`config.mk`:
```
export PLATFORM = ihp-sg13g2
export DESIGN_NAME = pio_input_conditioner
export DESIGN_NICKNAME = d
export VERILOG_FILES = /design/src/rtl/pio_input_conditioner.sv
export SDC_FILE = /design/constraint.sdc
export NUM_CORES = 1
export LEC_CHECK = 0
export ABC_AREA = 0
export BUFFER_PORTS_ARGS = -buffer_cell sg13g2_buf_2
export CAP_MARGIN = 15
export CELL_PAD_IN_SITES_DETAIL_PLACEMENT = 0
export CELL_PAD_IN_SITES_GLOBAL_PLACEMENT = 2
export CORE_MARGIN = 30
export CORE_UTILIZATION = 40
export DETAILED_ROUTE_END_ITERATION = 7
export GPL_ROUTABILITY_DRIVEN = 0
export GPL_TIMING_DRIVEN = 0
export MAX_ROUTING_LAYER = Metal4
export PLACE_DENSITY_LB_ADDON = 0.2
export SLEW_MARGIN = 30
export SYNTH_ARGS = -nofsm -noshare
export SYNTH_HDL_FRONTEND = slang
export SYNTH_SLANG_ARGS = --single-unit
```
`constraint.sdc`:
```
create_clock -name clk -period 7.81 [get_ports clk]
set_clock_uncertainty 0.05 [all_clocks]
set_input_delay 0.3905 -clock clk [delete_from_list [all_inputs] [get_ports clk]]
set_output_delay 0.3905 -clock clk [all_outputs]
set_load 0.005 [all_outputs]
```
`src/rtl/pio_input_conditioner.sv`:
```
// Board-side input conditioner for the PIO input word: synchronizes and debounces
// slide switches and push-buttons, and latches sticky press events until the host acknowledges them.
module pio_input_conditioner #(
  parameter int SW_WIDTH        = 11,
  parameter int BTN_WIDTH       = 4,
  parameter int DEBOUNCE_CYCLES = 125000,
  parameter int BTN_ACTIVE_LOW  = 1
) (
  input  logic                 clk,
  input  logic                 reset,
  input  logic [SW_WIDTH-1:0]  raw_sw,
  input  logic [BTN_WIDTH-1:0] raw_btn,
  input  logic [7:0]           ack_port,
  output logic [15:0]          inport_data,
  output logic [BTN_WIDTH-1:0] btn_level
);

  localparam int NB    = SW_WIDTH + BTN_WIDTH;
  localparam int CNT_W = $clog2(DEBOUNCE_CYCLES);
  localparam logic [CNT_W-1:0]     CNT_MAX   = CNT_W'(DEBOUNCE_CYCLES - 1);
  localparam logic [BTN_WIDTH-1:0] BTN_IDLE  = (BTN_ACTIVE_LOW != 0) ? '1 : '0;
  localparam logic [NB-1:0]        SYNC_IDLE = {BTN_IDLE, {SW_WIDTH{1'b0}}};

  logic [NB-1:0]        sync_p0;
  logic [NB-1:0]        sync_p1;
  logic [NB-1:0]        lvl_p1;
  logic [NB-1:0]        stable_p2;
  logic [CNT_W-1:0]     cnt_p2 [NB];
  logic [BTN_WIDTH-1:0] press_p2;
  logic [BTN_WIDTH-1:0] btn_event;
  logic [BTN_WIDTH-1:0] clr_mask;
  logic                 overrun;
  logic                 ovr_set;
  logic                 ack_prev;
  logic                 clr;
  logic                 unused_ack;

  // Stage p0/p1: two-flop synchronizer, buttons flipped to pressed-high after the second flop
  always_ff @(posedge clk or posedge reset) begin
    if (reset) begin
      sync_p0 <= SYNC_IDLE;
      sync_p1 <= SYNC_IDLE;
    end else begin
      sync_p0 <= {raw_btn, raw_sw};
      sync_p1 <= sync_p0;
    end
  end

  always_comb begin
    lvl_p1 = sync_p1;
    if (BTN_ACTIVE_LOW != 0) begin
      lvl_p1[NB-1:SW_WIDTH] = ~sync_p1[NB-1:SW_WIDTH];
    end
  end

  // Stage p2: per-bit debounce; any sample matching the accepted level restarts the count
  always_ff @(posedge clk or posedge reset) begin
    if (reset) begin
      stable_p2 <= '0;
      for (int i = 0; i < NB; i++) begin
        cnt_p2[i] <= '0;
      end
    end else begin
      for (int i = 0; i < NB; i++) begin
        if (lvl_p1[i] != stable_p2[i]) begin
          if (cnt_p2[i] == CNT_MAX) begin
            stable_p2[i] <= lvl_p1[i];
            cnt_p2[i]    <= '0;
          end else begin
            cnt_p2[i] <= cnt_p2[i] + 1'b1;
          end
        end else begin
          cnt_p2[i] <= '0;
        end
      end
    end
  end

  // A press is the edge where a button's accepted level flips 0->1
  always_comb begin
    for (int i = 0; i < BTN_WIDTH; i++) begin
      press_p2[i] = lvl_p1[SW_WIDTH+i] && !stable_p2[SW_WIDTH+i] &&
                    (cnt_p2[SW_WIDTH+i] == CNT_MAX);
    end
  end

  assign clr        = ack_port[7] & ~ack_prev;
  assign clr_mask   = {BTN_WIDTH{clr}} & ack_port[BTN_WIDTH-1:0];
  assign ovr_set    = |(press_p2 & btn_event & ~clr_mask);
  assign unused_ack = ^ack_port;

  // Sticky event flags: a set always wins over a coincident clear
  always_ff @(posedge clk or posedge reset) begin
    if (reset) begin
      ack_prev  <= 1'b1;
      btn_event <= '0;
      overrun   <= 1'b0;
    end else begin
      ack_prev  <= ack_port[7];
      btn_event <= press_p2 | (btn_event & ~clr_mask);
      overrun   <= ovr_set | (overrun & ~(clr & ack_port[6]));
    end
  end

  assign inport_data = {overrun, btn_event, stable_p2[SW_WIDTH-1:0]};
  assign btn_level   = stable_p2[NB-1:SW_WIDTH];

endmodule

```
==> report_table.html, run 1 <==
<table>
<tr><th>Metric</th><th>Value</th></tr>
<tr><th colspan="2">Global routing</th></tr>
<tr><td>Global routing usage summed across all routing layers</td><td>6.90%</td></tr>
<tr><td>Largest net degree at the start of global routing</td><td>9</td></tr>
<tr><td>Antenna violations before repair</td><td>0</td></tr>
<tr><td>First-pass GRT wire length</td><td>61400 um</td></tr>
<tr><td>Number of global-route vias before repair</td><td>between 10000 and 15000</td></tr>
<tr><td>Grt ovf</td><td>0</td></tr>
<tr><th colspan="2">Drt</th></tr>
<tr><td>Routed Wire Length</td><td>around 37000 um</td></tr>
<tr><td>Count of nets left with antenna violations after detail routing</td><td>0</td></tr>
<tr><td>Vias after detailed routing</td><td>9144</td></tr>
<tr><td>Post-DR wirelength/cell</td><td>24.2 um</td></tr>
<tr><td>Drt first-iter violations</td><td>338</td></tr>
<tr><td>Average vias per placed instance</td><td>between 6 and 7</td></tr>
<tr><td>DRT Pass-1 Iters</td><td>4</td></tr>
<tr><td>DRC violation count after routing</td><td>0</td></tr>
<tr><th colspan="2">Critical path</th></tr>
<tr><td>Critical Path AT</td><td>roughly 1500 ps</td></tr>
<tr><td>Endpoint required time on the critical path</td><td>7880 ps</td></tr>
<tr><td>Family of cells with the greatest summed delay on the critical path</td><td>buffers and inverters</td></tr>
<tr><td>Max incr delay on CP</td><td>270 ps</td></tr>
<tr><td>Type of destination of the critical path</td><td>asynchronous set/reset pin</td></tr>
<tr><td>Slowest stage cell, crit path</td><td>buf_1</td></tr>
<tr><td>Setup slack on the worst flop-to-flop path</td><td>6550 ps</td></tr>
<tr><td>Largest fanout on the critical path</td><td>8</td></tr>
<tr><td>Reg-to-reg critical path startpoint</td><td>cnt_p2[20]$_DFF_PP0_</td></tr>
<tr><td>Reg-to-reg endpoint</td><td>cnt_p2[33]$_DFF_PP0_</td></tr>
<tr><td>Worst path cell trace</td><td>buf_2 -&gt; inv_1 -&gt; buf_1 -&gt; buf_1 -&gt; buf_1 -&gt; buf_1 -&gt; buf_1</td></tr>
<tr><td>Worst reg-to-reg path cell count</td><td>6</td></tr>
<tr><td>Most Frequent Cell on Critical Path</td><td>buf_1</td></tr>
<tr><td>Path type of the worst setup path</td><td>in2async</td></tr>
<tr><td>Startpoint type of the worst setup path</td><td>input port</td></tr>
<tr><td>CP bufs+invs</td><td>7</td></tr>
<tr><th colspan="2">Power and ir drop</th></tr>
<tr><td>Power per standard cell area</td><td>122 nW/um^2</td></tr>
<tr><td>Leakage power total</td><td>2.38 uW</td></tr>
<tr><td>Largest vdd supply drop</td><td>3.14 mV</td></tr>
<tr><th colspan="2">Clock network</th></tr>
<tr><td>Quantity of gates resized following cts</td><td>0</td></tr>
<tr><td>CTS tree</td><td>built</td></tr>
<tr><td>Max Root-Sink Buffers</td><td>3</td></tr>
<tr><td>CTS H-tree lvls</td><td>3</td></tr>
<tr><td>Post-CTS setup repair buffer count</td><td>0</td></tr>
<tr><td>TritonCTS Buffers</td><td>48</td></tr>
<tr><td>Clock tree root driver cell</td><td>buf_8</td></tr>
<tr><td>Clock slew seen by the registers of the worst setup and hold paths</td><td>about 30 ps</td></tr>
<tr><td>Number of clock sinks</td><td>306</td></tr>
<tr><td>Later-pin clock latency in the skew report</td><td>310 ps</td></tr>
<tr><td>Hold bufs inserted after CTS</td><td>0</td></tr>
<tr><th colspan="2">Floorplanning</th></tr>
<tr><td>Die Ht</td><td>~310 um</td></tr>
<tr><td>Total die area</td><td>99100 sq um</td></tr>
<tr><td>Well tap count</td><td>0</td></tr>
<tr><td>Number of core rows</td><td>between 60 and 70</td></tr>
<tr><td>Die Wd</td><td>315 um</td></tr>
<tr><td>Placeable core area</td><td>64400 sq um</td></tr>
<tr><td># IOs</td><td>45</td></tr>
<tr><td>Starting utilization of the core area</td><td>40.3%</td></tr>
<tr><th colspan="2">Timing</th></tr>
<tr><td>Worst-Margin Slew</td><td>roughly 270 ps</td></tr>
<tr><td>Final critical path time including I/O delays and setup</td><td>1440 ps</td></tr>
<tr><td>Hold Vio Cnt, Final</td><td>0</td></tr>
<tr><td>Number of max-slew violations in the final report</td><td>0</td></tr>
<tr><td>RSZ-0062 raised after global routing</td><td>no</td></tr>
<tr><td>Max frequency</td><td>roughly 700 MHz</td></tr>
<tr><td>Worst slew margin relative to its limit</td><td>89.1%</td></tr>
<tr><td>Worst hold slack across all endpoints</td><td>approximately 110 ps</td></tr>
<tr><td>Setup-failing EPs final</td><td>0</td></tr>
<tr><td>Final cycle utilization of the critical path</td><td>18.4%</td></tr>
<tr><td>Pins over their fanout limit</td><td>0</td></tr>
<tr><th colspan="2">Finish</th></tr>
<tr><td>Net total in the final layout</td><td>~1500</td></tr>
<tr><td>Antenna Diode Count</td><td>0</td></tr>
<tr><td>Highest-count cells in the layout ignoring fill and taps</td><td>dfrbpq_1, nor2_1, xnor2_1</td></tr>
<tr><td>Final standard cell utilization of the core</td><td>44.9%</td></tr>
<tr><td>Leading cell type in the layout, fill and taps excluded</td><td>dfrbpq_1</td></tr>
<tr><td>Post-Layout Cell Count</td><td>1517</td></tr>
<tr><td>Synthesis-to-finish area growth</td><td>11.4%</td></tr>
<tr><td>Share of final-layout standard cells stronger than drive strength 1</td><td>10.3%</td></tr>
<tr><td>Number of fillers in the final layout</td><td>3728</td></tr>
<tr><th colspan="2">Logic synthesis</th></tr>
<tr><td>Number of instances in the synthesized netlist</td><td>1357</td></tr>
<tr><td>Area share of the largest cell type after synthesis</td><td>57.8%</td></tr>
<tr><td>Synth Cell Area</td><td>approximately 26000 sq um</td></tr>
<tr><td>Sequential cell area fraction in the yosys report</td><td>approximately 58%</td></tr>
<tr><td>Synth area leaders</td><td>dfrbpq_1, nor2_1, xnor2_1, xor2_1, nand3_1</td></tr>
<tr><td>Syn Nets</td><td>approximately 1400</td></tr>
<tr><td>Flops &amp; latches, synth</td><td>306</td></tr>
<tr><td>Synth Flop Type</td><td>dfrbpq_1</td></tr>
<tr><td>Mean cell area of the mapped netlist</td><td>19.1 sq um</td></tr>
<tr><td>Cell accounting for the most synthesized area</td><td>dfrbpq_1</td></tr>
<tr><td>Number of unique standard cell types used by synthesis</td><td>30</td></tr>
<tr><td>Syn. warnings</td><td>1</td></tr>
<tr><th colspan="2">Run</th></tr>
<tr><td># Max-Cap Violations</td><td>0</td></tr>
<tr><th colspan="2">Status</th></tr>
<tr><td>Outcome</td><td>finished, final reports clean</td></tr>
<tr><th colspan="2">Worst hold path</th></tr>
<tr><td>Launch point of the worst hold path</td><td>raw_sw[3]</td></tr>
<tr><td>Hold Path Stages</td><td>1</td></tr>
<tr><td>End of the worst hold path</td><td>sync_p0[3]$_DFF_PP0_</td></tr>
<tr><td>Class of the worst hold path</td><td>in2reg</td></tr>
<tr><th colspan="2">Placed design</th></tr>
<tr><td>HPWL after DPL</td><td>26100 um</td></tr>
<tr><td>Number of placed instances, taps included</td><td>1467</td></tr>
<tr><td>Count of buffers from port buffering</td><td>42</td></tr>
</table>
## state kept, by name, summed over array words and instances (netlist names)
signal     count
sync_p0       15
btn_event      4
cnt_p2       255
sync_p1       15
stable_p2     15
overrun        1
ack_prev       1
## cells in the mapped netlist (3+ instances only)
cell type and n:
dfrbpq_1 306, nor2_1 263, xnor2_1 129, xor2_1 119
nand3_1 88, nand2_1 72, nand4_1 51, inv_1 46
buf_1 43, nor4_1 30, nor3_1 26, and3_1 17
o21ai_1 17, nand2b_1 16, mux2_1 15, nor4_2 13
and4_1 12, buf_8 12, nor3_2 12, buf_2 11
nor2b_1 11, and2_1 9, or3_1 8, a21oi_1 7
nand2_2 7, nor2_2 6, buf_4 4, a21o_1 3
## where the power goes
part | total [uW] | switching, uW | internal [uW]
logic | 68.8 | 45.2 | 23.4
registers | 2160 | 14.2 | 2150
clock network | 1300 | 453 | 844
total | 3530 | 513 | 3010
## final cells by class
cell class	instances	area (sq um)	area share [%]
inverters	46	250	0.866
clock buffers	50	2070	7.17
multi-input cells	935	9960	34.5
flip-flops and latches	306	15000	51.9
repair buffers	110	875	3.03
plain buffers	70	753	2.61
## stage by stage
step | setup TNS, ps | power, uW | cell area (sq um) | worst slack [ps]
after floorplan | 0 | 2250 | 26000 | 2000
after global placement | -103610 | 2290 | 26300 | -529
after detailed placement | 0 | 2250 | 26800 | 5930
after CTS | 0 | 3560 | 28900 | 6270
after global routing | 0 | 3620 | 28900 | 6200
final | 0 | 3530 | 28900 | 6370
## layer usage
| layer | vias up | part of all wire, % | routed length, um | global-route usage (%) |
|---|---|---|---|---|
| Metal5 | - | 0 | 0 | - |
| Metal4 | 0 | 0.13 | 49 | 0 |
| Metal3 | 15 | 46 | 17100 | 8.58 |
| Metal2 | 4095 | 53 | 19600 | 11.7 |
| Metal1 | 5034 | - | - | - |
## how the worst max path moves through the flow
stage | from | endpoint | slack, ps | depth (start not counted)
floorplan | reset | ack_prev$_DFF_PP1_ | 2000 | 1
global placement | reset | cnt_p2[160]$_DFF_PP0_ | -530 | 2
detailed placement | reset | cnt_p2[223]$_DFF_PP0_ | 5930 | 7
CTS | reset | cnt_p2[231]$_DFF_PP0_ | 6270 | 7
global route | reset | cnt_p2[223]$_DFF_PP0_ | 6200 | 7
finish | reset | cnt_p2[223]$_DFF_PP0_ | 6370 | 7
## cells by family (layout without fill, tap and decap cells)
family	after synthesis	after routing	share of synthesized area (%)
buffers and inverters	116	276	3.87
muxes	15	15	1.05
and+or+nand+nor	645	645	22.5
xor gates and xnor gates	248	248	13.9
DFF	306	306	57.8
AOI/OAI and AO/OA	27	27	0.986
Power figures use the tool's default switching activity.
==> run 2, diff against run 1 <==
Settings changed: CORE_UTILIZATION 40 to 39.
Clock period 7.81 ns to 1.3 ns, I/O delays scaled along.
==> report_table.html, run 2 (synthesis results as in run 1) <==
<table>
<tr><th>Metric</th><th>Value</th></tr>
<tr><th colspan="2">Status</th></tr>
<tr><td>Outcome</td><td>finished, final reports clean</td></tr>
<tr><th colspan="2">Floorplanning</th></tr>
<tr><td>Die Ht</td><td>318 um (+1.0%)</td></tr>
<tr><td>Starting utilization of the core area</td><td>39.2% (-1.0 points)</td></tr>
<tr><td>Placeable core area</td><td>66100 sq um (+2.6%)</td></tr>
<tr><td>Number of core rows</td><td>68 (+1.5%)</td></tr>
<tr><td># IOs</td><td>45 (unchanged)</td></tr>
<tr><td>Die Wd</td><td>318 um (+1.0%)</td></tr>
<tr><td>Total die area</td><td>101000 sq um (+2.1%)</td></tr>
<tr><td>Well tap count</td><td>0 (unchanged)</td></tr>
<tr><th colspan="2">Critical path</th></tr>
<tr><td>Critical Path AT</td><td>1360 ps (-150 ps)</td></tr>
<tr><td>Worst path cell trace</td><td>nand3_1 -&gt; nor4_2 -&gt; buf_1 -&gt; nand3_1 -&gt; xor2_1 -&gt; nor2_1</td></tr>
<tr><td>CP bufs+invs</td><td>1 (-6)</td></tr>
<tr><td>Endpoint required time on the critical path</td><td>1430 ps (-6450 ps)</td></tr>
<tr><td>Largest fanout on the critical path</td><td>5 (-3)</td></tr>
<tr><td>Max incr delay on CP</td><td>240 ps (-30 ps)</td></tr>
<tr><td>Family of cells with the greatest summed delay on the critical path</td><td>simple AND/OR/NAND/NOR gates</td></tr>
<tr><td>Path type of the worst setup path</td><td>reg2reg</td></tr>
<tr><td>Type of destination of the critical path</td><td>flop</td></tr>
<tr><td>Startpoint type of the worst setup path</td><td>flop</td></tr>
<tr><td>Most Frequent Cell on Critical Path</td><td>nand3_1</td></tr>
<tr><td>Slowest stage cell, crit path</td><td>dfrbpq_1</td></tr>
<tr><th colspan="2">Finish</th></tr>
<tr><td>Share of final-layout standard cells stronger than drive strength 1</td><td>11.0% (+0.68 points)</td></tr>
<tr><td>Leading cell type in the layout, fill and taps excluded</td><td>dfrbpq_1</td></tr>
<tr><td>Design Area, Final</td><td>29500 sq um (+2.1%)</td></tr>
<tr><td>Number of fillers in the final layout</td><td>3850 (+3.3%)</td></tr>
<tr><td>Net total in the final layout</td><td>1594 (+3.4%)</td></tr>
<tr><td>Number of flip-flops in the largest register</td><td>255 (unchanged)</td></tr>
<tr><td>Post-Layout Cell Count</td><td>1569 (+3.4%)</td></tr>
<tr><td>Register name with the most flops</td><td>cnt_p2</td></tr>
<tr><td>Antenna Diode Count</td><td>0 (unchanged)</td></tr>
<tr><td>Synthesis-to-finish area growth</td><td>13.6%</td></tr>
<tr><td>Highest-count cells in the layout ignoring fill and taps</td><td>dfrbpq_1, nor2_1, buf_1</td></tr>
<tr><th colspan="2">Clock network</th></tr>
<tr><td>TritonCTS Buffers</td><td>48 (unchanged)</td></tr>
<tr><td>Number of clock sinks</td><td>306 (unchanged)</td></tr>
<tr><td>Later-pin clock latency in the skew report</td><td>310 ps (about the same)</td></tr>
<tr><td>CTS H-tree lvls</td><td>3 (unchanged)</td></tr>
<tr><td>Max Root-Sink Buffers</td><td>3 (unchanged)</td></tr>
<tr><td>Clock tree root driver cell</td><td>buf_8</td></tr>
<tr><td>Clock slew seen by the registers of the worst setup and hold paths</td><td>30 ps (about the same)</td></tr>
<tr><td>CTS tree</td><td>built</td></tr>
<tr><th colspan="2">Drt</th></tr>
<tr><td>Drt first-iter violations</td><td>256 (-24%)</td></tr>
<tr><td>Vias after detailed routing</td><td>9365 (+2.4%)</td></tr>
<tr><td>DRT Pass-1 Iters</td><td>4 (unchanged)</td></tr>
<tr><td>Count of nets left with antenna violations after detail routing</td><td>0 (unchanged)</td></tr>
<tr><td>Average vias per placed instance</td><td>5.97 (-0.98%)</td></tr>
<tr><td>Post-DR wirelength/cell</td><td>23.5 um (-3.1%)</td></tr>
<tr><td>Routed Wire Length</td><td>36800 um (+0.21%)</td></tr>
<tr><td>DRC violation count after routing</td><td>0 (unchanged)</td></tr>
<tr><th colspan="2">Global routing</th></tr>
<tr><td>Global routing usage summed across all routing layers</td><td>6.55% (-0.35 points)</td></tr>
<tr><td>Antenna violations before repair</td><td>0 (unchanged)</td></tr>
<tr><td>First-pass GRT wire length</td><td>60500 um (-1.4%)</td></tr>
<tr><td>Largest net degree at the start of global routing</td><td>9 (unchanged)</td></tr>
<tr><td>Number of global-route vias before repair</td><td>10100 (-0.20%)</td></tr>
<tr><td>Grt ovf</td><td>0 (unchanged)</td></tr>
<tr><th colspan="2">Timing</th></tr>
<tr><td>Worst-Margin Slew</td><td>252 ps (-22.2 ps)</td></tr>
<tr><td>Pins over their fanout limit</td><td>0 (unchanged)</td></tr>
<tr><td>Final sum of negative setup slack</td><td>0 ps (unchanged)</td></tr>
<tr><td>Max frequency</td><td>815 MHz</td></tr>
<tr><td>Hold Vio Cnt, Final</td><td>0 (unchanged)</td></tr>
<tr><td>Setup-failing EPs final</td><td>0 (unchanged)</td></tr>
<tr><td>Final critical path time including I/O delays and setup</td><td>1230 ps</td></tr>
<tr><td>Worst slew margin relative to its limit</td><td>89.9% (+0.89 points)</td></tr>
<tr><td>Number of max-slew violations in the final report</td><td>0 (unchanged)</td></tr>
<tr><td>Final cycle utilization of the critical path</td><td>between 90% and 100%</td></tr>
<tr><th colspan="2">Run</th></tr>
<tr><td># Max-Cap Violations</td><td>0 (unchanged)</td></tr>
<tr><th colspan="2">Placed design</th></tr>
<tr><td>Count of buffers from port buffering</td><td>42 (unchanged)</td></tr>
<tr><td>HPWL after DPL</td><td>25800 um (-1.2%)</td></tr>
<tr><td>Number of placed instances, taps included</td><td>1465 (-0.14%)</td></tr>
<tr><td>Placement Cell Area</td><td>26800 sq um (about the same)</td></tr>
<tr><th colspan="2">Worst hold path</th></tr>
<tr><td>Class of the worst hold path</td><td>in2reg</td></tr>
<tr><th colspan="2">Power and ir drop</th></tr>
<tr><td>Power per standard cell area</td><td>719 nW/um^2 (+490%)</td></tr>
<tr><td>Largest vdd supply drop</td><td>21.1 mV (+570%)</td></tr>
<tr><td>Leakage power total</td><td>2.45 uW (+3.1%)</td></tr>
</table>
run 2: worst reg2reg max path: stages, from the launching register on:
cell      delay [ps]
dfrbpq_1         240
nand3_1          180
nor4_2           240
buf_1            130
nand3_1           90
xor2_1           120
nor2_1            60
run 2: layout make-up:
class / count / area (sq um) / share of cell area, %
flip-flops and latches: 306 / 15000 / 50.9
inverters: 46 / 263 / 0.892
clock buffers: 50 / 2070 / 7.02
plain buffers: 65 / 702 / 2.38
multi-input cells: 935 / 9970 / 33.8
repair buffers: 167 / 1490 / 5.04
run 2: worst paths after layout:
check,start,end,slack [ps],cells past startpoint
worst max-delay path,cnt_p2[156]$_DFF_PP0_,cnt_p2[167]$_DFF_PP0_,70,6
max in group asynchronous,reset,cnt_p2[217]$_DFF_PP0_,190,7
worst min-delay path,ack_port[1],btn_event[1]$_DFF_PP0_,30,4
min in group asynchronous,reset,cnt_p2[76]$_DFF_PP0_,200,4
worst max register to register,cnt_p2[156]$_DFF_PP0_,cnt_p2[167]$_DFF_PP0_,70,6
worst min register to register,sync_p0[6]$_DFF_PP0_,sync_p1[6]$_DFF_PP0_,140,0
run 2: metrics by stage:
stage	worst slack (ps)	util (%)	hold WS, ps	total power [uW]
6_report	72.7	44.6	25.4	21200
4_1_cts	9.82	44.2	10.3	21400
3_5_place_dp	-203	40.6	106	13500
5_1_grt	-3.41	44.6	24.9	21800
3_3_place_gp	-270	39.8	107	13500
2_1_floorplan	171	-	47.2	13300
run 2: power breakdown:
part	total, uW	internal, uW	switching (uW)
clock	7800	5070	2720
combinational	444	170	274
sequential	13000	12900	86.5
total	21200	18100	3080
run 2: layer usage:
layer / part of all wire [%] / wire length (um) / GRT usage [%] / vias to the layer above
Metal4: 0.27 / 101 / 0 / 0
Metal5: 0 / 0 / - / -
Metal2: 54 / 19900 / 11.3 / 4186
Metal3: 46 / 16800 / 7.98 / 33
Metal1: - / - / - / 5146
run 2: timing repair:
action / CTS / global route
setup endpoints to repair: 13 / 71
pin swaps: 2 / 34
hold buffers: 19 / 0
endpoints found under the hold margin: 19 / 0
setup buffers: 2 / 38
gates resized for setup: 0 / 7
==> run 3, diff against run 2 <==
Settings changed: ABC_AREA 0 to 1, CORE_UTILIZATION 39 to 38.
==> report_table.html, run 3 <==
<table>
<tr><th>Metric</th><th>Value</th></tr>
<tr><th colspan="2">Status</th></tr>
<tr><td>Outcome</td><td>finished with violations</td></tr>
<tr><td>Failing checks</td><td>negative setup slack</td></tr>
<tr><th colspan="2">Timing</th></tr>
<tr><td>Setup-failing EPs final</td><td>71 (+71)</td></tr>
<tr><td>Max frequency</td><td>672 MHz (-18%)</td></tr>
<tr><td>Worst path setup slack after routing</td><td>-189 ps (-261 ps)</td></tr>
<tr><td>Pins over their fanout limit</td><td>0 (unchanged)</td></tr>
<tr><td>Worst slew margin relative to its limit</td><td>89.6% (-0.36 points)</td></tr>
<tr><td>Number of max-slew violations in the final report</td><td>0 (unchanged)</td></tr>
<tr><td>Final critical path time including I/O delays and setup</td><td>1490 ps (+261 ps)</td></tr>
<tr><td>RSZ-0062 raised after global routing</td><td>yes</td></tr>
<tr><td>Final cycle utilization of the critical path</td><td>115% (+20 points)</td></tr>
<tr><td>Worst hold slack across all endpoints</td><td>140 ps (+114 ps)</td></tr>
<tr><td>Worst-Margin Slew</td><td>261 ps (+9.02 ps)</td></tr>
<tr><td>Hold Vio Cnt, Final</td><td>0 (unchanged)</td></tr>
<tr><th colspan="2">Placed design</th></tr>
<tr><td>Pre-CTS worst setup slack</td><td>-432 ps (-229 ps)</td></tr>
<tr><td>Number of placed instances, taps included</td><td>1599 (+9.1%)</td></tr>
<tr><td>HPWL after DPL</td><td>26700 um (+3.5%)</td></tr>
<tr><td>Placement Cell Area</td><td>25700 sq um (-4.3%)</td></tr>
<tr><td>Count of buffers from port buffering</td><td>42 (unchanged)</td></tr>
<tr><th colspan="2">Critical path</th></tr>
<tr><td>Worst reg-to-reg path cell count</td><td>11 (+5)</td></tr>
<tr><td>Levels on crit path</td><td>11 (+5)</td></tr>
<tr><td>Reg-to-reg critical path startpoint</td><td>cnt_p2[0]$_DFF_PP0_</td></tr>
<tr><td>Setup slack on the worst flop-to-flop path</td><td>-190 ps (-260 ps)</td></tr>
<tr><td>Path type of the worst setup path</td><td>reg2reg</td></tr>
<tr><td>CP bufs+invs</td><td>2 (+1)</td></tr>
<tr><td>Slowest stage cell, crit path</td><td>dfrbpq_2</td></tr>
<tr><td>Endpoint required time on the critical path</td><td>1440 ps (about the same)</td></tr>
<tr><td>Critical Path AT</td><td>1630 ps (+270 ps)</td></tr>
<tr><td>Largest fanout on the critical path</td><td>4 (-1)</td></tr>
<tr><td>Startpoint type of the worst setup path</td><td>flop</td></tr>
<tr><td>Worst path cell trace</td><td>nand2_2 -&gt; nor3_2 -&gt; nand4_1 -&gt; buf_2 -&gt; nor3_2 -&gt; nand4_1 -&gt; buf_2 -&gt; nor3_2 -&gt; nand2_1 -&gt; nand2_1 -&gt; a21oi_1</td></tr>
<tr><td>Reg-to-reg endpoint</td><td>cnt_p2[16]$_DFF_PP0_</td></tr>
<tr><td>Family of cells with the greatest summed delay on the critical path</td><td>simple AND/OR/NAND/NOR gates</td></tr>
<tr><td>Max incr delay on CP</td><td>190 ps (-50 ps)</td></tr>
<tr><td>Type of destination of the critical path</td><td>flop</td></tr>
<tr><td>Most Frequent Cell on Critical Path</td><td>nor3_2</td></tr>
<tr><th colspan="2">Logic synthesis</th></tr>
<tr><td>Sequential cell area fraction in the yosys report</td><td>60.7% (+3.0 points)</td></tr>
<tr><td>Synth area leaders</td><td>dfrbpq_1, nor2_1, nor3_1, inv_1, nand2_1</td></tr>
<tr><td>Area share of the largest cell type after synthesis</td><td>60.7% (+3.0 points)</td></tr>
<tr><td>Number of instances in the synthesized netlist</td><td>1490 (+9.8%)</td></tr>
<tr><td>Number of unique standard cell types used by synthesis</td><td>27 (-10%)</td></tr>
<tr><td>Synth Cell Area</td><td>24700 sq um (-4.9%)</td></tr>
<tr><td>Syn Nets</td><td>1515 (+9.6%)</td></tr>
<tr><td>Most frequent cells after synthesis</td><td>dfrbpq_1, nor2_1, inv_1, nor3_1, nand2_1</td></tr>
<tr><td>Synth Flop Type</td><td>dfrbpq_1</td></tr>
<tr><td>Mean cell area of the mapped netlist</td><td>16.6 sq um (-13%)</td></tr>
<tr><td>Flops &amp; latches, synth</td><td>306 (unchanged)</td></tr>
<tr><td>Cell accounting for the most synthesized area</td><td>dfrbpq_1</td></tr>
<tr><td>Cell with the most instances after synthesis</td><td>dfrbpq_1</td></tr>
<tr><td>Syn. warnings</td><td>1 (unchanged)</td></tr>
<tr><th colspan="2">Finish</th></tr>
<tr><td>Number of fillers in the final layout</td><td>3785 (-1.7%)</td></tr>
<tr><td>Post-Layout Cell Count</td><td>1973 (+26%)</td></tr>
<tr><td>Highest-count cells in the layout ignoring fill and taps</td><td>buf_1, dfrbpq_1, nor2_1</td></tr>
<tr><td>Net total in the final layout</td><td>1998 (+25%)</td></tr>
<tr><td>Leading cell type in the layout, fill and taps excluded</td><td>buf_1</td></tr>
<tr><td>Design Area, Final</td><td>31500 sq um (+6.8%)</td></tr>
<tr><td>Synthesis-to-finish area growth</td><td>27.6%</td></tr>
<tr><td>Antenna Diode Count</td><td>0 (unchanged)</td></tr>
<tr><td>Number of flip-flops in the largest register</td><td>255 (unchanged)</td></tr>
<tr><td>Share of final-layout standard cells stronger than drive strength 1</td><td>24.5% (+14 points)</td></tr>
<tr><td>Register name with the most flops</td><td>cnt_p2</td></tr>
<tr><th colspan="2">Global routing</th></tr>
<tr><td>Number of global-route vias before repair</td><td>11600 (+15%)</td></tr>
<tr><td>First-pass GRT wire length</td><td>68600 um (+13%)</td></tr>
<tr><td>Grt ovf</td><td>0 (unchanged)</td></tr>
<tr><td>Global routing usage summed across all routing layers</td><td>7.61% (+1.1 points)</td></tr>
<tr><td>Largest net degree at the start of global routing</td><td>9 (unchanged)</td></tr>
<tr><td>Antenna violations before repair</td><td>0 (unchanged)</td></tr>
<tr><th colspan="2">Worst hold path</th></tr>
<tr><td>Class of the worst hold path</td><td>reg2reg</td></tr>
<tr><td>End of the worst hold path</td><td>sync_p1[6]$_DFF_PP0_</td></tr>
<tr><td>Hold Path Stages</td><td>0 (-4)</td></tr>
<tr><td>Launch point of the worst hold path</td><td>sync_p0[6]$_DFF_PP0_</td></tr>
<tr><th colspan="2">Drt</th></tr>
<tr><td>Count of nets left with antenna violations after detail routing</td><td>0 (unchanged)</td></tr>
<tr><td>Routed Wire Length</td><td>41300 um (+12%)</td></tr>
<tr><td>DRT Pass-1 Iters</td><td>4 (unchanged)</td></tr>
<tr><td>Post-DR wirelength/cell</td><td>20.9 um (-11%)</td></tr>
<tr><td>Average vias per placed instance</td><td>5.44 (-8.8%)</td></tr>
<tr><td>Drt first-iter violations</td><td>356 (+39%)</td></tr>
<tr><td>Vias after detailed routing</td><td>10700 (+15%)</td></tr>
<tr><td>DRC violation count after routing</td><td>0 (unchanged)</td></tr>
<tr><th colspan="2">Power and ir drop</th></tr>
<tr><td>Largest vdd supply drop</td><td>14.4 mV (-32%)</td></tr>
<tr><td>Leakage power total</td><td>2.22 uW (-9.6%)</td></tr>
<tr><td>Power per standard cell area</td><td>674 nW/um^2 (-6.3%)</td></tr>
<tr><td>Tot Pwr</td><td>21200 uW (about the same)</td></tr>
<tr><th colspan="2">Floorplanning</th></tr>
<tr><td>Total die area</td><td>99200 sq um (-1.9%)</td></tr>
<tr><td>Placeable core area</td><td>64400 sq um (-2.6%)</td></tr>
<tr><td>Well tap count</td><td>0 (unchanged)</td></tr>
<tr><td>Die Wd</td><td>315 um (-0.97%)</td></tr>
<tr><td>Starting utilization of the core area</td><td>38.3% (-0.93 points)</td></tr>
<tr><td>Die Ht</td><td>315 um (-0.97%)</td></tr>
<tr><td># IOs</td><td>45 (unchanged)</td></tr>
<tr><td>Number of core rows</td><td>67 (-1.5%)</td></tr>
<tr><th colspan="2">Clock network</th></tr>
<tr><td>CTS tree</td><td>built</td></tr>
<tr><td>TritonCTS Buffers</td><td>48 (unchanged)</td></tr>
<tr><td>Clock tree root driver cell</td><td>buf_8</td></tr>
<tr><td>CTS H-tree lvls</td><td>3 (unchanged)</td></tr>
<tr><td>Max Root-Sink Buffers</td><td>3 (unchanged)</td></tr>
<tr><td>Clock slew seen by the registers of the worst setup and hold paths</td><td>30 ps (about the same)</td></tr>
<tr><td>Number of clock sinks</td><td>306 (unchanged)</td></tr>
<tr><td>Later-pin clock latency in the skew report</td><td>310 ps (about the same)</td></tr>
<tr><th colspan="2">Run</th></tr>
<tr><td># Max-Cap Violations</td><td>0 (unchanged)</td></tr>
</table>
[run 3: changes by cell type after synthesis, sizes merged, moves of 9 or more]
cell	change
xnor2	-128
nand2	+81
nor4	-17
nor3	+216
inv	+203
nor2	+27
and4	-12
nor2b	+11
xor2	-104
and3	-15
nand4	-9
buf	-64
a21oi	+12
nand3	-59
[run 3: per-stage QoR]
stage,utilization [%],setup TNS [ps]
3_3_place_gp,39.1,-61080
2_1_floorplan,-,-2260
4_1_cts,47.7,-10190
3_5_place_dp,39.8,-26610
5_1_grt,48.9,-16110
6_report,48.9,-5050
[run 3: logic make-up (layout without fill, tap and decap cells)]
family	count (synthesis)	in the layout	synth area share, %
buffers and inverters	255	738	5.67
AND/OR/NAND/NOR	859	859	30.3
XOR/XNOR	16	16	0.941
AO/OA/AOI/OAI	43	43	1.61
multiplexers	11	11	0.808
flip-flops	306	306	60.7
[run 3: area by class of cell]
class / instances / area, sq um / area share (%)
inverter: 249 / 1500 / 4.78
clock buffer: 50 / 2070 / 6.58
timing repair buffer: 433 / 3640 / 11.6
sequential: 306 / 15100 / 47.8
multi-input combinational: 929 / 9180 / 29.1
buffer: 6 / 43.5 / 0.138
[run 3: where the power goes]
group | total, uW | switching (uW) | internal, uW
Clock | 7790 | 2710 | 5070
Sequential | 12900 | 46.9 | 12900
Combinational | 495 | 320 | 175
[run 3: repair_timing]
item	4_1_cts	5_1_grt
setup buffers	333	104
endpoints found under the setup margin	101	179
pin swaps	134	159
hold endpoints to repair	21	0
resized for setup	113	198
hold buffers	21	0
[run 3: worst max-delay path by stage]
stage | from | endpoint
after floorplan | cnt_p2[120]$_DFF_PP0_ | cnt_p2[134]$_DFF_PP0_
after global placement | cnt_p2[137]$_DFF_PP0_ | cnt_p2[152]$_DFF_PP0_
after detailed placement | cnt_p2[137]$_DFF_PP0_ | cnt_p2[152]$_DFF_PP0_
after CTS | cnt_p2[34]$_DFF_PP0_ | cnt_p2[49]$_DFF_PP0_
after global routing | cnt_p2[172]$_DFF_PP0_ | cnt_p2[186]$_DFF_PP0_
final | cnt_p2[0]$_DFF_PP0_ | cnt_p2[16]$_DFF_PP0_
[run 3: layer usage]
| layer | GRT usage, % | routed length, um |
|---|---|---|
| Metal2 | 13.8 | 23600 |
| Metal3 | 8.72 | 17500 |
| Metal4 | 0.0172 | 165 |
| Metal5 | - | 0 |
